File: config.mk
export PLATFORM = ihp-sg13g2
export DESIGN_NAME = tlb_op_ctrl
export DESIGN_NICKNAME = d
export VERILOG_FILES = /design/src/rtl/tlb_pkg.sv /design/src/rtl/tlb_inv_match.sv /design/src/rtl/tlb_op_ctrl.sv
export SDC_FILE = /design/constraint.sdc
export NUM_CORES = 1
export LEC_CHECK = 0
export ABC_AREA = 1
export BUFFER_PORTS_ARGS = -buffer_cell sg13g2_buf_2
export CAP_MARGIN = 20
export CORE_ASPECT_RATIO = 1.2
export CORE_UTILIZATION = 35
export CTS_CLUSTER_SIZE = 4
export DETAILED_ROUTE_END_ITERATION = 8
export SLEW_MARGIN = 20
export SYNTH_ARGS = -nofsm -noshare
export SYNTH_HDL_FRONTEND = slang
export SYNTH_SLANG_ARGS = --single-unit
export TNS_END_PERCENT = 20
File: constraint.sdc
create_clock -name clk -period 1.4 [get_ports clk]
set_input_delay 0.14 -clock clk [delete_from_list [all_inputs] [get_ports clk]]
set_output_delay 0.14 -clock clk [all_outputs]
set_load 0.01 [all_outputs]
File: src/rtl/tlb_pkg.sv
// Shared encodings for the TLB-maintenance sequencer: op codes, INVTLB op codes,
// controller states and field widths.
package tlb_pkg;

  localparam int ASID_W = 10;
  localparam int VPN_W  = 19;

  typedef enum logic [2:0] {
    TLB_OP_SRCH = 3'd0,
    TLB_OP_RD   = 3'd1,
    TLB_OP_WR   = 3'd2,
    TLB_OP_FILL = 3'd3,
    TLB_OP_INV  = 3'd4
  } tlb_op_e;

  typedef enum logic [4:0] {
    INV_ALL0        = 5'd0,
    INV_ALL1        = 5'd1,
    INV_G1          = 5'd2,
    INV_G0          = 5'd3,
    INV_G0_ASID     = 5'd4,
    INV_G0_ASID_VPN = 5'd5,
    INV_GASID_VPN   = 5'd6
  } tlb_inv_op_e;

  localparam logic [4:0] INV_OP_MAX = 5'd6;

  typedef enum logic [2:0] {
    S_IDLE,
    S_SRCH,
    S_RD,
    S_WR,
    S_INV,
    S_DONE
  } tlb_state_e;

endpackage

File: src/rtl/tlb_inv_match.sv
// Combinational INVTLB predicate for one entry: asserts hit when the entry is
// valid and selected by the invalidate op and request ASID/VPN.
module tlb_inv_match
  import tlb_pkg::*;
(
  input  logic [4:0]        inv_op,
  input  logic              g,
  input  logic              e,
  input  logic [ASID_W-1:0] asid,
  input  logic [VPN_W-1:0]  vpn,
  input  logic [ASID_W-1:0] req_asid,
  input  logic [VPN_W-1:0]  req_vpn,
  output logic              hit
);

  logic asid_eq;
  logic vpn_eq;
  logic sel;

  assign asid_eq = (asid == req_asid);
  assign vpn_eq  = (vpn == req_vpn);

  always_comb begin
    sel = 1'b0;
    case (inv_op)
      INV_ALL0, INV_ALL1: sel = 1'b1;
      INV_G1:             sel = g;
      INV_G0:             sel = ~g;
      INV_G0_ASID:        sel = ~g & asid_eq;
      INV_G0_ASID_VPN:    sel = ~g & asid_eq & vpn_eq;
      INV_GASID_VPN:      sel = (g | asid_eq) & vpn_eq;
      default:            sel = 1'b0;
    endcase
    hit = sel & e;
  end

endmodule

File: src/rtl/tlb_op_ctrl.sv
// Commit-side sequencer for TLBSRCH/TLBRD/TLBWR/TLBFILL/INVTLB.
// Define TLBFILL_LFSR_EN to take the fill index from a free-running LFSR.
module tlb_op_ctrl
  import tlb_pkg::*;
#(
  parameter int ENTRIES = 64,
  parameter int IDX_W   = 6
) (
  input  logic              clk,
  input  logic              rst_n,
  input  logic              flush,
  input  logic              req_valid,
  output logic              req_ready,
  input  logic [2:0]        req_op,
  input  logic [4:0]        req_inv_op,
  input  logic [ASID_W-1:0] req_inv_asid,
  input  logic [VPN_W-1:0]  req_inv_va,
  input  logic [IDX_W-1:0]  csr_idx,
  output logic [IDX_W-1:0]  tlb_ridx,
  input  logic              tlb_r_e,
  input  logic              tlb_r_g,
  input  logic [ASID_W-1:0] tlb_r_asid,
  input  logic [VPN_W-1:0]  tlb_r_vpn,
  input  logic              tlb_s_hit,
  input  logic [IDX_W-1:0]  tlb_s_idx,
  output logic              tlb_we,
  output logic [IDX_W-1:0]  tlb_widx,
  output logic              tlb_inv_we,
  output logic [IDX_W-1:0]  tlb_inv_idx,
  output logic              csr_srch_we,
  output logic              csr_rd_we,
  output logic              csr_ne,
  output logic [IDX_W-1:0]  csr_idx_o,
  output logic              resp_valid,
  output logic              resp_ex
);

  tlb_state_e        state_q, state_n;
  tlb_op_e           op_q;
  logic [4:0]        inv_op_q;
  logic [ASID_W-1:0] asid_q;
  logic [VPN_W-1:0]  va_q;
  logic              ex_q;
  logic              dly_q;
  logic [IDX_W-1:0]  ptr_q;
  logic [IDX_W-1:0]  fill_idx;
  logic              accept;
  logic              nop_op;
  logic              inv_hit;

  assign accept = (state_q == S_IDLE) & req_valid & ~flush;
  // Ops with no array work still answer at T+2, so DONE idles one cycle first.
  assign nop_op = (req_op > TLB_OP_INV) |
                  ((req_op == TLB_OP_INV) & (req_inv_op > INV_OP_MAX));

  tlb_inv_match u_match (
    .inv_op   (inv_op_q),
    .g        (tlb_r_g),
    .e        (tlb_r_e),
    .asid     (tlb_r_asid),
    .vpn      (tlb_r_vpn),
    .req_asid (asid_q),
    .req_vpn  (va_q),
    .hit      (inv_hit)
  );

  always_comb begin
    state_n     = state_q;
    req_ready   = 1'b0;
    tlb_ridx    = '0;
    tlb_we      = 1'b0;
    tlb_widx    = '0;
    tlb_inv_we  = 1'b0;
    tlb_inv_idx = '0;
    csr_srch_we = 1'b0;
    csr_rd_we   = 1'b0;
    csr_ne      = 1'b0;
    csr_idx_o   = '0;
    resp_valid  = 1'b0;
    resp_ex     = 1'b0;
    case (state_q)
      S_IDLE: begin
        req_ready = 1'b1;
        if (accept) begin
          case (tlb_op_e'(req_op))
            TLB_OP_SRCH:             state_n = S_SRCH;
            TLB_OP_RD:               state_n = S_RD;
            TLB_OP_WR, TLB_OP_FILL:  state_n = S_WR;
            TLB_OP_INV:              state_n = nop_op ? S_DONE : S_INV;
            default:                 state_n = S_DONE;
          endcase
        end
      end
      S_SRCH: begin
        csr_srch_we = ~flush;
        csr_ne      = ~flush & ~tlb_s_hit;
        csr_idx_o   = (~flush & tlb_s_hit) ? tlb_s_idx : '0;
        state_n     = S_DONE;
      end
      S_RD: begin
        tlb_ridx  = csr_idx;
        csr_rd_we = ~flush;
        csr_ne    = ~flush & ~tlb_r_e;
        state_n   = S_DONE;
      end
      S_WR: begin
        tlb_we   = ~flush;
        tlb_widx = (op_q == TLB_OP_FILL) ? fill_idx : csr_idx;
        state_n  = S_DONE;
      end
      S_INV: begin
        tlb_ridx    = ptr_q;
        tlb_inv_idx = ptr_q;
        tlb_inv_we  = inv_hit & ~flush;
        if (ptr_q == IDX_W'(ENTRIES - 1)) state_n = S_DONE;
      end
      S_DONE: begin
        if (!dly_q) begin
          resp_valid = ~flush;
          resp_ex    = ~flush & ex_q;
          state_n    = S_IDLE;
        end
      end
      default: state_n = S_IDLE;
    endcase
    if (flush && state_q != S_IDLE) state_n = S_IDLE;
  end

  always_ff @(posedge clk or negedge rst_n) begin
    if (!rst_n) begin
      state_q  <= S_IDLE;
      op_q     <= TLB_OP_SRCH;
      inv_op_q <= '0;
      asid_q   <= '0;
      va_q     <= '0;
      ex_q     <= 1'b0;
      dly_q    <= 1'b0;
      ptr_q    <= '0;
    end else begin
      state_q <= state_n;
      dly_q   <= accept & nop_op;
      ptr_q   <= (state_q == S_INV && !flush) ? ptr_q + 1'b1 : '0;
      if (accept) begin
        op_q     <= tlb_op_e'(req_op);
        inv_op_q <= req_inv_op;
        asid_q   <= req_inv_asid;
        va_q     <= req_inv_va;
        ex_q     <= (req_op == TLB_OP_INV) & (req_inv_op > INV_OP_MAX);
      end
    end
  end

`ifdef TLBFILL_LFSR_EN
  logic [7:0] lfsr_q;

  always_ff @(posedge clk or negedge rst_n) begin
    if (!rst_n) lfsr_q <= 8'h01;
    else        lfsr_q <= {lfsr_q[6:0], lfsr_q[7] ^ lfsr_q[5] ^ lfsr_q[4] ^ lfsr_q[3]};
  end

  assign fill_idx = lfsr_q[IDX_W-1:0];
`else
  logic [IDX_W-1:0] fill_cnt_q;

  always_ff @(posedge clk or negedge rst_n) begin
    if (!rst_n)
      fill_cnt_q <= '0;
    else if (state_q == S_WR && op_q == TLB_OP_FILL && !flush)
      fill_cnt_q <= fill_cnt_q + 1'b1;
  end

  assign fill_idx = fill_cnt_q;
`endif

endmodule

# [Word level (Yosys, flattened, before mapping)]
# Index checks and enable logic that the tools add are counted.
[word_totals] reg_bits=54 inputBits=85 elab_cells=92
[op_classes] add_sub_neg=2 order_cmp=2 eq_ne=22 mux=25 n_bitwise=19 n_reduce_logical=13
[op_table] cell="$mux W6" n=6
[op_table] cell="$pmux W3 S4" n=2
[op_table] cell="$eq A19 B19 Y1" n=1
[op_table] cell="$eq A3 B2 Y1 const B" n=5
[op_table] cell="$eq A5 B3 Y1 const B" n=3
[op_table] cell="$and A1 B1 Y1" n=13
[op_table] cell="$add A6 B1 Y6 const B" n=2
[op_table] cell="$mux W3" n=4
[op_table] cell="$pmux W6 S2" n=1
[op_table] cell="$eq A10 B10 Y1" n=1
[op_table] cell="$eq A5 B2 Y1 const B" n=2
[op_table] cell="$mux W1" n=10
[op_table] cell="$eq A3 B3 Y1 const B" n=3
[op_table] cell="$eq A3 B1 Y1 const B" n=2
[op_table] cell="$eq A6 B6 Y1 const B" n=1
[op_table] cell="$logic_not A3 Y1" n=2
[op_table] cell="$ne A3 B3 Y1 const B" n=2
[op_table] cell="$pmux W1 S6" n=1
[op_table] cell="$eq A5 B1 Y1 const B" n=1
[op_table] cell="$gt A5 B3 Y1 const B" n=1
[op_table] cell="$logic_not A5 Y1" n=1
[op_table] cell="$logic_and A1 B1 Y1" n=4
[op_table] cell="$not A1 Y1" n=4
[op_table] cell="$reduce_or A2 Y1" n=2
[op_table] cell="8 further kinds" n=9

# [Depth between registers and ports, before layout]
# Gate-level depths: netlist of the first run.
[logic_depth] ltp_word=8 depth_mapped=10

# [Modules after synthesis]
# From an unflattened synthesis of the first run, not the netlist that was laid out.
[hier_totals] hier_cells=347 area_unflattened_um2=5550.2
[modules_own_cells] mod="tlb_op_ctrl" instances=1 cells_each=248 area_each_um2=4630.3
[modules_own_cells] mod="tlb_inv_match" instances=1 cells_each=99 area_each_um2=919.9

# [Worst setup path after synthesis of the first run]
# No wires, ideal clock.
[synth_timing] path_kind="register to register" startpoint="register op_q[2]" endpoint="register fill_cnt_q[5]" setup_time_ns=0.122 arrival_time_ns=0.891 slack_ns=0.387 path_stages_with_launch=11 synth_period_minus_slack_ns=1.013 path_cell_list="dfrbpq_1 inv_4 nand3_1 buf_4 nor3_2 nand2_2 nor2_2 nand2_2 nor2_2 nand2_2 xnor2_1"
[synth_via] elab_chain_cells=3
[synth_rtl] item="start, declared" line_no="tlb_op_ctrl.sv:39" source="tlb_op_e op_q;"
[synth_rtl] item="start signal, assigned" line_no="tlb_op_ctrl.sv:144" source="op_q <= tlb_op_e'(req_op);"
[synth_rtl] item="$eq A3 B2 Y1" line_no="tlb_op_ctrl.sv:168" source="else if (state_q == S_WR && op_q == TLB_OP_FILL && !flush)"
[synth_rtl] item="$logic_and A1 B1 Y1 (2 in series)" line_no="tlb_op_ctrl.sv:168"
[synth_rtl] item="end signal, assigned" line_no="tlb_op_ctrl.sv:169" source="fill_cnt_q <= fill_cnt_q + 1'b1;"
[synth_rtl] item="end, declared" line_no="tlb_op_ctrl.sv:163" source="logic [IDX_W-1:0] fill_cnt_q;"
# Every way passes these cells.
# A chain may end at the register's enable or synchronous reset.

# [Worst setup path in the final report of the first run]
[layout_timing] startpoint="register va_q[18]" endpoint="output port tlb_inv_we"
[layout_via] elab_chain_cells=6 elab_cells_between_ends=7 classes_between="eq/ne: 1; mux: 2; bitwise: 4"
[layout_rtl] item="start, declared" line_no="tlb_op_ctrl.sv:42" source="logic [VPN_W-1:0] va_q;"
[layout_rtl] item="start signal, assigned" line_no="tlb_op_ctrl.sv:147" source="va_q <= req_inv_va;"
[layout_rtl] item="$eq A19 B19 Y1 *" line_no="tlb_inv_match.sv:21" source="assign vpn_eq = (vpn == req_vpn);"
[layout_rtl] item="$and A1 B1 Y1, on equally long branches" line_no="tlb_inv_match.sv:31, tlb_inv_match.sv:30"
[layout_rtl] item="$pmux W1 S6 *" line_no="tlb_inv_match.sv:25" source="case (inv_op)"
[layout_rtl] item="$and A1 B1 Y1 *" line_no="tlb_inv_match.sv:34" source="hit = sel & e;"
[layout_rtl] item="$and A1 B1 Y1 *" line_no="tlb_op_ctrl.sv:114" source="tlb_inv_we = inv_hit & ~flush;"
[layout_rtl] item="$mux W1 *" line_no="tlb_op_ctrl.sv:81" source="case (state_q)"
[layout_rtl] item="end, declared" line_no="tlb_op_ctrl.sv:28" source="output logic tlb_inv_we,"
# Every way passes the cells marked *; elsewhere a longest branch is shown, timed or not.

==> impl_metrics.env, run 1 <==
export IMPL_multiInputGateArea_um2=2360
export IMPL_fanout_violations=0
export IMPL_pre_cts_ws_ps=202
export IMPL_clk_path_buf_depth=2
export IMPL_cts_tree="done"
export IMPL_core_area_um2=14900
export IMPL_yosys_warnings=1
export IMPL_setup_ws_ps=129
export IMPL_nWellTaps=0
export IMPL_wl_metal2_um=6720
export IMPL_tns_ps=0
export IMPL_design_area_um2=6630
export IMPL_end_kind="output pin"
export IMPL_antenna_found_initial=0
export IMPL_dp_cells=447
export IMPL_p_leak_nw=543
export IMPL_clkLatencyLatePin_ps=240
export IMPL_max_freq_ghz=0.787
export IMPL_synth_area_um2=5330
export IMPL_layoutNonFillerInstCount=459
export IMPL_die_h_um=170
export IMPL_critPathKind="reg -> out"
export IMPL_metal3_length_um=4420
export IMPL_synth_area_leader_cell="dfrbpq_1"
export IMPL_finalSetupViolations=0
export IMPL_cp_max_fo=2
export IMPL_rows=35
export IMPL_dp_hpwl_um=9530
export IMPL_grt_pass1_wl_um=17100
export IMPL_period_needed_ps=1270
export IMPL_hold_viol_final=0
export IMPL_ir_worst_vdd_uv=22500
export IMPL_crit_arrival_ps=1130
export IMPL_worstSetupStartpointType="flop"
export IMPL_postRouteAntennaNets=0
export IMPL_mappedNetlistNets=402
export IMPL_synth_cell_types=28
export IMPL_finClkSkew_ps=4.46
export IMPL_rsz0062_at_grt="true"
export IMPL_synth_ff_latch_count=54
export IMPL_drv_cap=0
export IMPL_initial_core_util_pct=35.9
export IMPL_n_antenna_cell=0
export IMPL_nets=544
export IMPL_yosysMostFrequentCell="dfrbpq_1"
export IMPL_ys_seq_area_share_pct=49.6
export IMPL_drt_wirelength_per_cell_um=24.4
export IMPL_slew_violations=0
export IMPL_tightest_slew_ps=219
export IMPL_cts_buffers=9
export IMPL_yosys_area_top_type_share_pct=49.6
export IMPL_grt_usage_pct=6.16
export IMPL_port_buffers=116
export IMPL_hold_buffers=0
export IMPL_syn_instance_count=317
export IMPL_final_seq_area_um2=2660
export IMPL_synth_commonest_cells="dfrbpq_1 (54), inv_1 (39), nand2_1 (32), nor2_1 (32), mux2_1 (30)"
export IMPL_power_mw=5.09
export IMPL_wl_um=11200
export IMPL_fin_util_pct=44.6
export IMPL_fin_crit_sh_pct=90.8
export IMPL_synth_avg_cell_area_um2=16.8
export IMPL_status="complete, no violations"
export IMPL_dpl_cell_area_um2=6430
export IMPL_synthFlopType="dfrbpq_1"
export IMPL_critPathRequiredTime_ps=1260
export IMPL_num_io_pins=117
export IMPL_gp_congestion=0.508
export IMPL_grt_pass1_vias=2604
export IMPL_clockRootBuffer="buf_4"
export IMPL_drtIter0Drc=103
export IMPL_path_clk_slew_ps=50
export IMPL_holdCritPathClass="in -> reg"
export IMPL_fill_cells=943
export IMPL_vias_per_cell=5.21
export IMPL_cts_htree_levels=3
export IMPL_die_x_um=148
export IMPL_layout_drive_gt1_share_pct=34.6
export IMPL_die_area_um2=25100
export IMPL_drtPass1Iterations=4
export IMPL_drc_errors=0
export IMPL_grt_max_degree=9
export IMPL_grt_overflow=0
export IMPL_fin_hold_ws_ps=66.4
export IMPL_synthTopCellsByArea="dfrbpq_1 (50%), mux2_1 (10%), xnor2_1 (6.0%)"
export IMPL_powerDensity_nw_per_um2=767
export IMPL_cts_sinks=54
export IMPL_num_vias=2391
export IMPL_area_growth_pct=24.3
export IMPL_metal4_wirelength_um=70
export IMPL_slew_headroom_pct=91.3
==> per-layer routing <==
metal	up-vias	part of all wire, %	global-route usage [%]
Metal1	1348	-	-
Metal2	1032	60	16.8
Metal3	11	39	8.79
Metal4	0	0.62	0
Metal5	-	0	0
==> flip-flops by register name (all words and copies together), names as in the netlist <==
name and count:
inv_op_q 5, op_q 3, asid_q 10, ex_q 1, fill_cnt_q 6, ptr_q 6
state_q 3, va_q 19, dly_q 1
==> timing repair <==
action,CTS,global route
setup buffers,0,1
resized for setup,0,15
setup endpoints to repair,0,3
==> power breakdown <==
part | internal (mW) | total [mW] | switching (mW)
clock | 0.242 | 0.573 | 0.331
combinational | 0.737 | 1.35 | 0.609
sequential | 2.92 | 3.17 | 0.243
total | 3.90 | 5.09 | 1.18
==> logic make-up after synthesis <==
logic type	after synthesis	synth area share (%)
simple gates	111	17.3
flops	54	49.6
buf+inv	49	6.61
compound gates	40	7.25
xor+xnor	33	8.99
mux	30	10.2
==> critical path, stage by stage (launching register included) <==
cell      delay [ps]
dfrbpq_2         200
xnor2_1           90
nand2_1           70
nor2_1            60
nand2_1           80
nor2b_2           70
nand2_2           60
nand2_2           40
nand2_2           50
a21oi_2           70
buf_2            100
==> cell type report <==
cell class	count	area share, %
clock buffers	9	1.97
repair buffers	138	18.5
inverters	42	3.64
multi-input cells	214	35.6
clock inverters	2	0.164
flip-flops and latches	54	40.1
==> worst paths after layout <==
path	start	to	slack, ps	depth (start not counted)
max	va_q[18]	tlb_inv_we	130	10
max in group asynchronous	rst_n	inv_op_q[1]	810	3
min	req_inv_asid[0]	asid_q[0]	70	3
min in group asynchronous	rst_n	va_q[18]	160	1
min reg2reg	fill_cnt_q[3]	fill_cnt_q[3]	280	1
max reg2reg	state_q[1]	asid_q[6]	260	6
==> cells in the final DEF (no fill, tap or decap), drive strengths merged <==
cell type	instances
nand3	5
and3	1
a21oi	13
nor2b	11
a21o	6
nor3	19
nor2	36
dfrbpq	54
nand2b	1
buf	147
xor2	11
nand4	1
and2	1
o21ai	20
inv	44
mux2	30
a22oi	1
xnor2	22
nand2	36
Power figures use the tool's default switching activity.
==> run 2: changes to the inputs <==
CORE_UTILIZATION = 45   (was 35)
PLACE_DENSITY = 0.73   (was default)
clock period = 1.6 ns   (was 1.4 ns; I/O delays follow)
==> run 2 against run 1 <==
Against the previous run:
- via count fell by 1.8%
- utilization rose by 12 points
- critical path type unchanged
- highest routed layer unchanged
- cell count is 0.87% lower
- hold slack better by 29 ps
- largest power group unchanged
- largest cell class unchanged
==> impl_metrics.env, run 2 (synthesis gave the netlist of run 1 again) <==
export IMPL_seqPwrFrac_pct=63.1
export IMPL_crit_chain="xnor2_1 -> nand2_1 -> nor2_1 -> nand2_1 -> nor2b_1 -> nand2_1 -> nand2_1 -> nand2_1 -> a21oi_1 -> buf_2"
export IMPL_antenna_found_initial=0
export IMPL_cts_sinks=54
export IMPL_fill_cells=672
export IMPL_critPathKind="reg -> out"
export IMPL_port_buffers=116
export IMPL_metal3_length_um=4210
export IMPL_vias_per_cell=5.16
export IMPL_clockRootBuffer="buf_4"
export IMPL_crit_top_cell="nand2_1"
export IMPL_crit_arrival_ps=1160
export IMPL_cp_slowest_cell="dfrbpq_1"
export IMPL_cp_slowest_stage_delay_ps=200
export IMPL_cp_max_fo=2
export IMPL_initial_core_util_pct=46.0
export IMPL_num_vias=2349
export IMPL_n_antenna_cell=0
export IMPL_metal4_wirelength_um=68
export IMPL_die_area_um2=20700
export IMPL_end_kind="output pin"
export IMPL_critical_path_top_delay_family="simple AND/OR/NAND/NOR gates"
export IMPL_rows=31
export IMPL_worstSetupStartpointType="flop"
export IMPL_drtIter0Drc=99
export IMPL_drv_cap=0
export IMPL_regToRegSetupSlack_ps=310
export IMPL_cts_setup_buffers=0
export IMPL_slew_headroom_pct=90.7
export IMPL_internal_power_mw=3.38
export IMPL_finalSetupViolations=0
export IMPL_gp_congestion=0.545
export IMPL_top_regs="va_q x19, asid_q x10"
export IMPL_p_leak_nw=345
export IMPL_drtPass1Iterations=4
export IMPL_period_needed_ps=1320
export IMPL_tightest_slew_ps=233
export IMPL_status="complete, no violations"
export IMPL_grt_pass1_wl_um=15900
export IMPL_cts_resized=0
export IMPL_p_sw_mw=1.00
export IMPL_nets=540
export IMPL_slew_violations=0
export IMPL_hold_viol_final=0
export IMPL_nWellTaps=0
export IMPL_cts_htree_levels=3
export IMPL_switching_share_pct=22.8
export IMPL_drt_wirelength_per_cell_um=23.0
export IMPL_max_flop_register="va_q"
export IMPL_fin_crit_sh_pct=82.7
export IMPL_rsz0062_at_grt="false"
export IMPL_cts_tree="done"
export IMPL_p_comb_share_pct=25.9
export IMPL_tns_ps=0
export IMPL_ir_worst_vdd_uv=15400
export IMPL_max_freq_ghz=0.756
export IMPL_grt_max_degree=9
export IMPL_dp_hpwl_um=8910
export IMPL_wl_metal2_um=6170
export IMPL_postRouteAntennaNets=0
export IMPL_grt_usage_pct=6.92
export IMPL_num_io_pins=117
export IMPL_largest_register_ffs=19
export IMPL_p_clk_share_pct=11.0
export IMPL_final_common_cell="buf_2"
export IMPL_cts_buffers=9
export IMPL_area_growth_pct=23.1
export IMPL_hold_buffers=0
export IMPL_finClkSkew_ps=6.43
export IMPL_die_h_um=154
export IMPL_wl_um=10500
export IMPL_clkLatencyLatePin_ps=230
export IMPL_core_area_um2=11600
export IMPL_holdCritPathClass="in -> reg"
export IMPL_crit_buf_inv=1
export IMPL_grt_overflow=0
export IMPL_layout_drive_gt1_share_pct=30.8
export IMPL_clk_path_buf_depth=2
export IMPL_drc_errors=0
export IMPL_path_clk_slew_ps=50
export IMPL_grt_pass1_vias=2475
export IMPL_fanout_violations=0
export IMPL_routed_top_layer="Metal4"
export IMPL_powerDensity_nw_per_um2=667
export IMPL_critPathRequiredTime_ps=1440
export IMPL_die_x_um=134
export IMPL_mostFrequentLayoutCells="buf_2 (117), dfrbpq_1 (54), inv_1 (41)"
export IMPL_fin_util_pct=56.6
-- run 2: cell types whose count changed in the layout (fill, tap and decap cells not counted) --
cell      previous run  this run
a21oi_1             11        13
a21oi_2              2         0
buf_1               15        16
buf_2              123       117
buf_8                0         1
dfrbpq_1            47        54
dfrbpq_2             7         0
nand2_1             29        32
nand2_2              7         4
nor2b_1              8        10
nor2b_2              3         1
-- run 2: layout make-up --
cell class / count / area [um2] / area share [%]
flip-flops and latches: 54 / 2650 / 40.3
multi-input cells: 214 / 2330 / 35.5
repair buffers: 134 / 1200 / 18.3
inverters: 42 / 241 / 3.68
clock buffers: 9 / 131 / 1.99
clock inverters: 2 / 10.9 / 0.166
-- run 2: worst paths after layout --
kind / from / to / depth (start not counted)
worst max-delay path: va_q[0] / tlb_inv_we / 10
worst max register to register: state_q[1] / asid_q[4] / 6
worst min-delay path: req_inv_asid[0] / asid_q[0] / 3
max in group asynchronous: rst_n / op_q[2] / 3
min in group asynchronous: rst_n / asid_q[6] / 1
worst min register to register: fill_cnt_q[1] / fill_cnt_q[1] / 1
-- run 2: per-layer routing --
layer | GRT usage [%] | up-vias
Metal5 | 0 | -
Metal1 | - | 1336
Metal3 | 9.84 | 18
Metal2 | 18.8 | 995
Metal4 | 0 | 0
-- run 2: metrics by stage --
stage               cells  setup slack [ps]  total power [mW]  hold slack [ps]  instance area, um2
floorplan             317               587              3.61              255                5330
global placement      444               373              3.88              271                6420
detailed placement    444               313              3.93              271                6420
CTS                   455               235              4.41             81.5                6560
global route          455              47.9              4.61             80.9                6560
finish                455               277              4.38             95.7                6560
-- run 2: worst min-delay path: stages --
cell and delay, ps:
buf_2 60, nand2_1 40, o21ai_1 40
-- run 2: power groups by stage --
stage / combinational [mW] / clock (mW) / sequential (mW)
6_report: 1.13 / 0.483 / 2.76
2_1_floorplan: 0.878 / 0 / 2.73
5_1_grt: 1.26 / 0.550 / 2.81
3_3_place_gp: 1.10 / 0 / 2.78
4_1_cts: 1.14 / 0.500 / 2.77
3_5_place_dp: 1.14 / 0 / 2.79
==> run 3: changes to the inputs <==
PLACE_DENSITY = 0.76   (was 0.73)
clock period = 1.1 ns   (was 1.6 ns; I/O delays follow)
==> run 3 against run 2 <==
Against the previous run:
- the flow now finishes with violations (negative setup slack)
- combinational power grew 81%
- cell area grew 7.2%
- first-iteration DRC count grew 26%
- total power grew 56%
- clock power grew 48%
- largest cell class unchanged
- largest power group unchanged
==> impl_metrics.env, run 3 (synthesis gave the netlist of run 1 again) <==
export IMPL_drv_cap=0
export IMPL_grt_max_degree=9
export IMPL_drc_errors=0
export IMPL_layoutNonFillerInstCount=483
export IMPL_powerDensity_nw_per_um2=970
export IMPL_die_area_um2=20700
export IMPL_clk_path_buf_depth=2
export IMPL_clkLatencyLatePin_ps=240
export IMPL_critPathRequiredTime_ps=990
export IMPL_slew_headroom_pct=91.4
export IMPL_max_flop_register="va_q"
export IMPL_rows=31
export IMPL_die_x_um=134
export IMPL_wl_um=11300
export IMPL_crit_top_cell="nand2_1"
export IMPL_top_regs="va_q x19, asid_q x10"
export IMPL_crit_buf_inv=1
export IMPL_layout_drive_gt1_share_pct=40.2
export IMPL_port_buffers=116
export IMPL_drtPass1Iterations=4
export IMPL_tightest_slew_ps=215
export IMPL_nWellTaps=0
export IMPL_violations="negative setup slack"
export IMPL_critical_path_top_delay_family="simple AND/OR/NAND/NOR gates"
export IMPL_area_growth_pct=32.0
export IMPL_grt_pass1_vias=2587
export IMPL_finalSetupViolations=9
export IMPL_fin_util_pct=60.7
export IMPL_grt_usage_pct=7.27
export IMPL_ir_worst_vdd_uv=17500
export IMPL_end_kind="output pin"
export IMPL_nets=568
export IMPL_worstSetupStartpointType="flop"
export IMPL_core_area_um2=11600
export IMPL_cp_slowest_stage_delay_ps=200
export IMPL_slew_violations=0
export IMPL_n_antenna_cell=0
export IMPL_mostFrequentLayoutCells="buf_2 (121), dfrbpq_1 (41), inv_1 (37)"
export IMPL_largest_register_ffs=19
export IMPL_cp_slowest_cell="dfrbpq_2"
export IMPL_hold_viol_final=0
export IMPL_fin_crit_sh_pct=115
export IMPL_max_freq_ghz=0.792
export IMPL_num_io_pins=117
export IMPL_p_leak_nw=331
export IMPL_num_vias=2460
export IMPL_finClkSkew_ps=7.22
export IMPL_dp_cells=452
export IMPL_grt_pass1_wl_um=16700
export IMPL_hold_buffers=0
export IMPL_cts_sinks=54
export IMPL_drtIter0Drc=125
export IMPL_fanout_violations=0
export IMPL_initial_core_util_pct=46.0
export IMPL_dp_hpwl_um=9320
export IMPL_crit_arrival_ps=1150
export IMPL_period_needed_ps=1260
export IMPL_die_h_um=154
export IMPL_cp_max_fo=2
export IMPL_cts_htree_levels=3
export IMPL_grt_overflow=0
export IMPL_pre_cts_ws_ps=21.5
export IMPL_rsz0062_at_grt="true"
export IMPL_drt_wirelength_per_cell_um=23.4
export IMPL_crit_chain="xnor2_1 -> nand2_1 -> nor2_2 -> nand2_2 -> nor2b_1 -> nand2_1 -> nand2_1 -> nand2_1 -> a21oi_2 -> buf_2"
export IMPL_path_clk_slew_ps=50
export IMPL_cts_buffers=9
export IMPL_fin_hold_ws_ps=33.4
export IMPL_gp_congestion=0.554
export IMPL_postRouteAntennaNets=0
export IMPL_antenna_found_initial=0
export IMPL_final_common_cell="buf_2"
export IMPL_status="finished, violations left"
export IMPL_vias_per_cell=5.09
export IMPL_critPathKind="reg -> out"
export IMPL_holdCritPathClass="in -> reg"
export IMPL_clockRootBuffer="buf_4"
export IMPL_cts_tree="done"
export IMPL_setup_ws_ps=-163
==> run 3: final cells by class <==
type	instances	area, um2
sequential	54	2670
fill	618	4550
timing repair buffer	162	1530
clock inverter	2	10.9
inverter	42	256
multi-input combinational	214	2440
clock buffer	9	131
==> run 3: report_power, final <==
| part | internal (mW) | total (mW) | switching (mW) |
|---|---|---|---|
| registers | 3.74 | 4.06 | 0.318 |
| clock network | 0.307 | 0.716 | 0.409 |
| logic | 1.15 | 2.05 | 0.903 |
==> run 3: what timing repair did <==
action / 4_1_cts / 5_1_grt
setup buffers: 7 / 13
setup endpoints to repair: 16 / 56
gates resized for setup: 12 / 39
pin swaps: 2 / 13
hold endpoints to repair: 0 / 0
==> run 3: worst reg2reg max path, delay by kind of cell, from the launching register on <==
family | cells | stage delay (ps)
simple gates | 7 | 620
flops | 1 | 190
buf+inv | 2 | 130
xor+xnor | 1 | 80
==> run 3: per-stage QoR <==
step / setup TNS (ps) / instance area, um2 / total power [mW]
2_1_floorplan: 0 / 5330 / 5.25
3_3_place_gp: 0 / 6520 / 5.70
3_5_place_dp: 0 / 6520 / 5.78
4_1_cts: -342 / 6750 / 6.56
5_1_grt: -1830 / 7030 / 7.16
6_report: -284 / 7030 / 6.82
==> run 3: path summary, 6_finish.rpt <==
kind	start	to	slack [ps]	depth (start not counted)
hold reg to reg	ptr_q[0]	ptr_q[0]	270	1
setup / recovery	va_q[1]	tlb_inv_we	-160	10
max in group asynchronous	rst_n	op_q[0]	640	3
setup reg to reg	op_q[2]	fill_cnt_q[5]	-40	10
min in group asynchronous	rst_n	state_q[0]	110	1
hold / removal	req_inv_asid[0]	asid_q[0]	30	3
==> run 3: layer usage <==
layer	GRT usage [%]	wire (um)
Metal2	20.4	6980
Metal3	9.87	4220
Metal4	0	109
Metal5	0	0
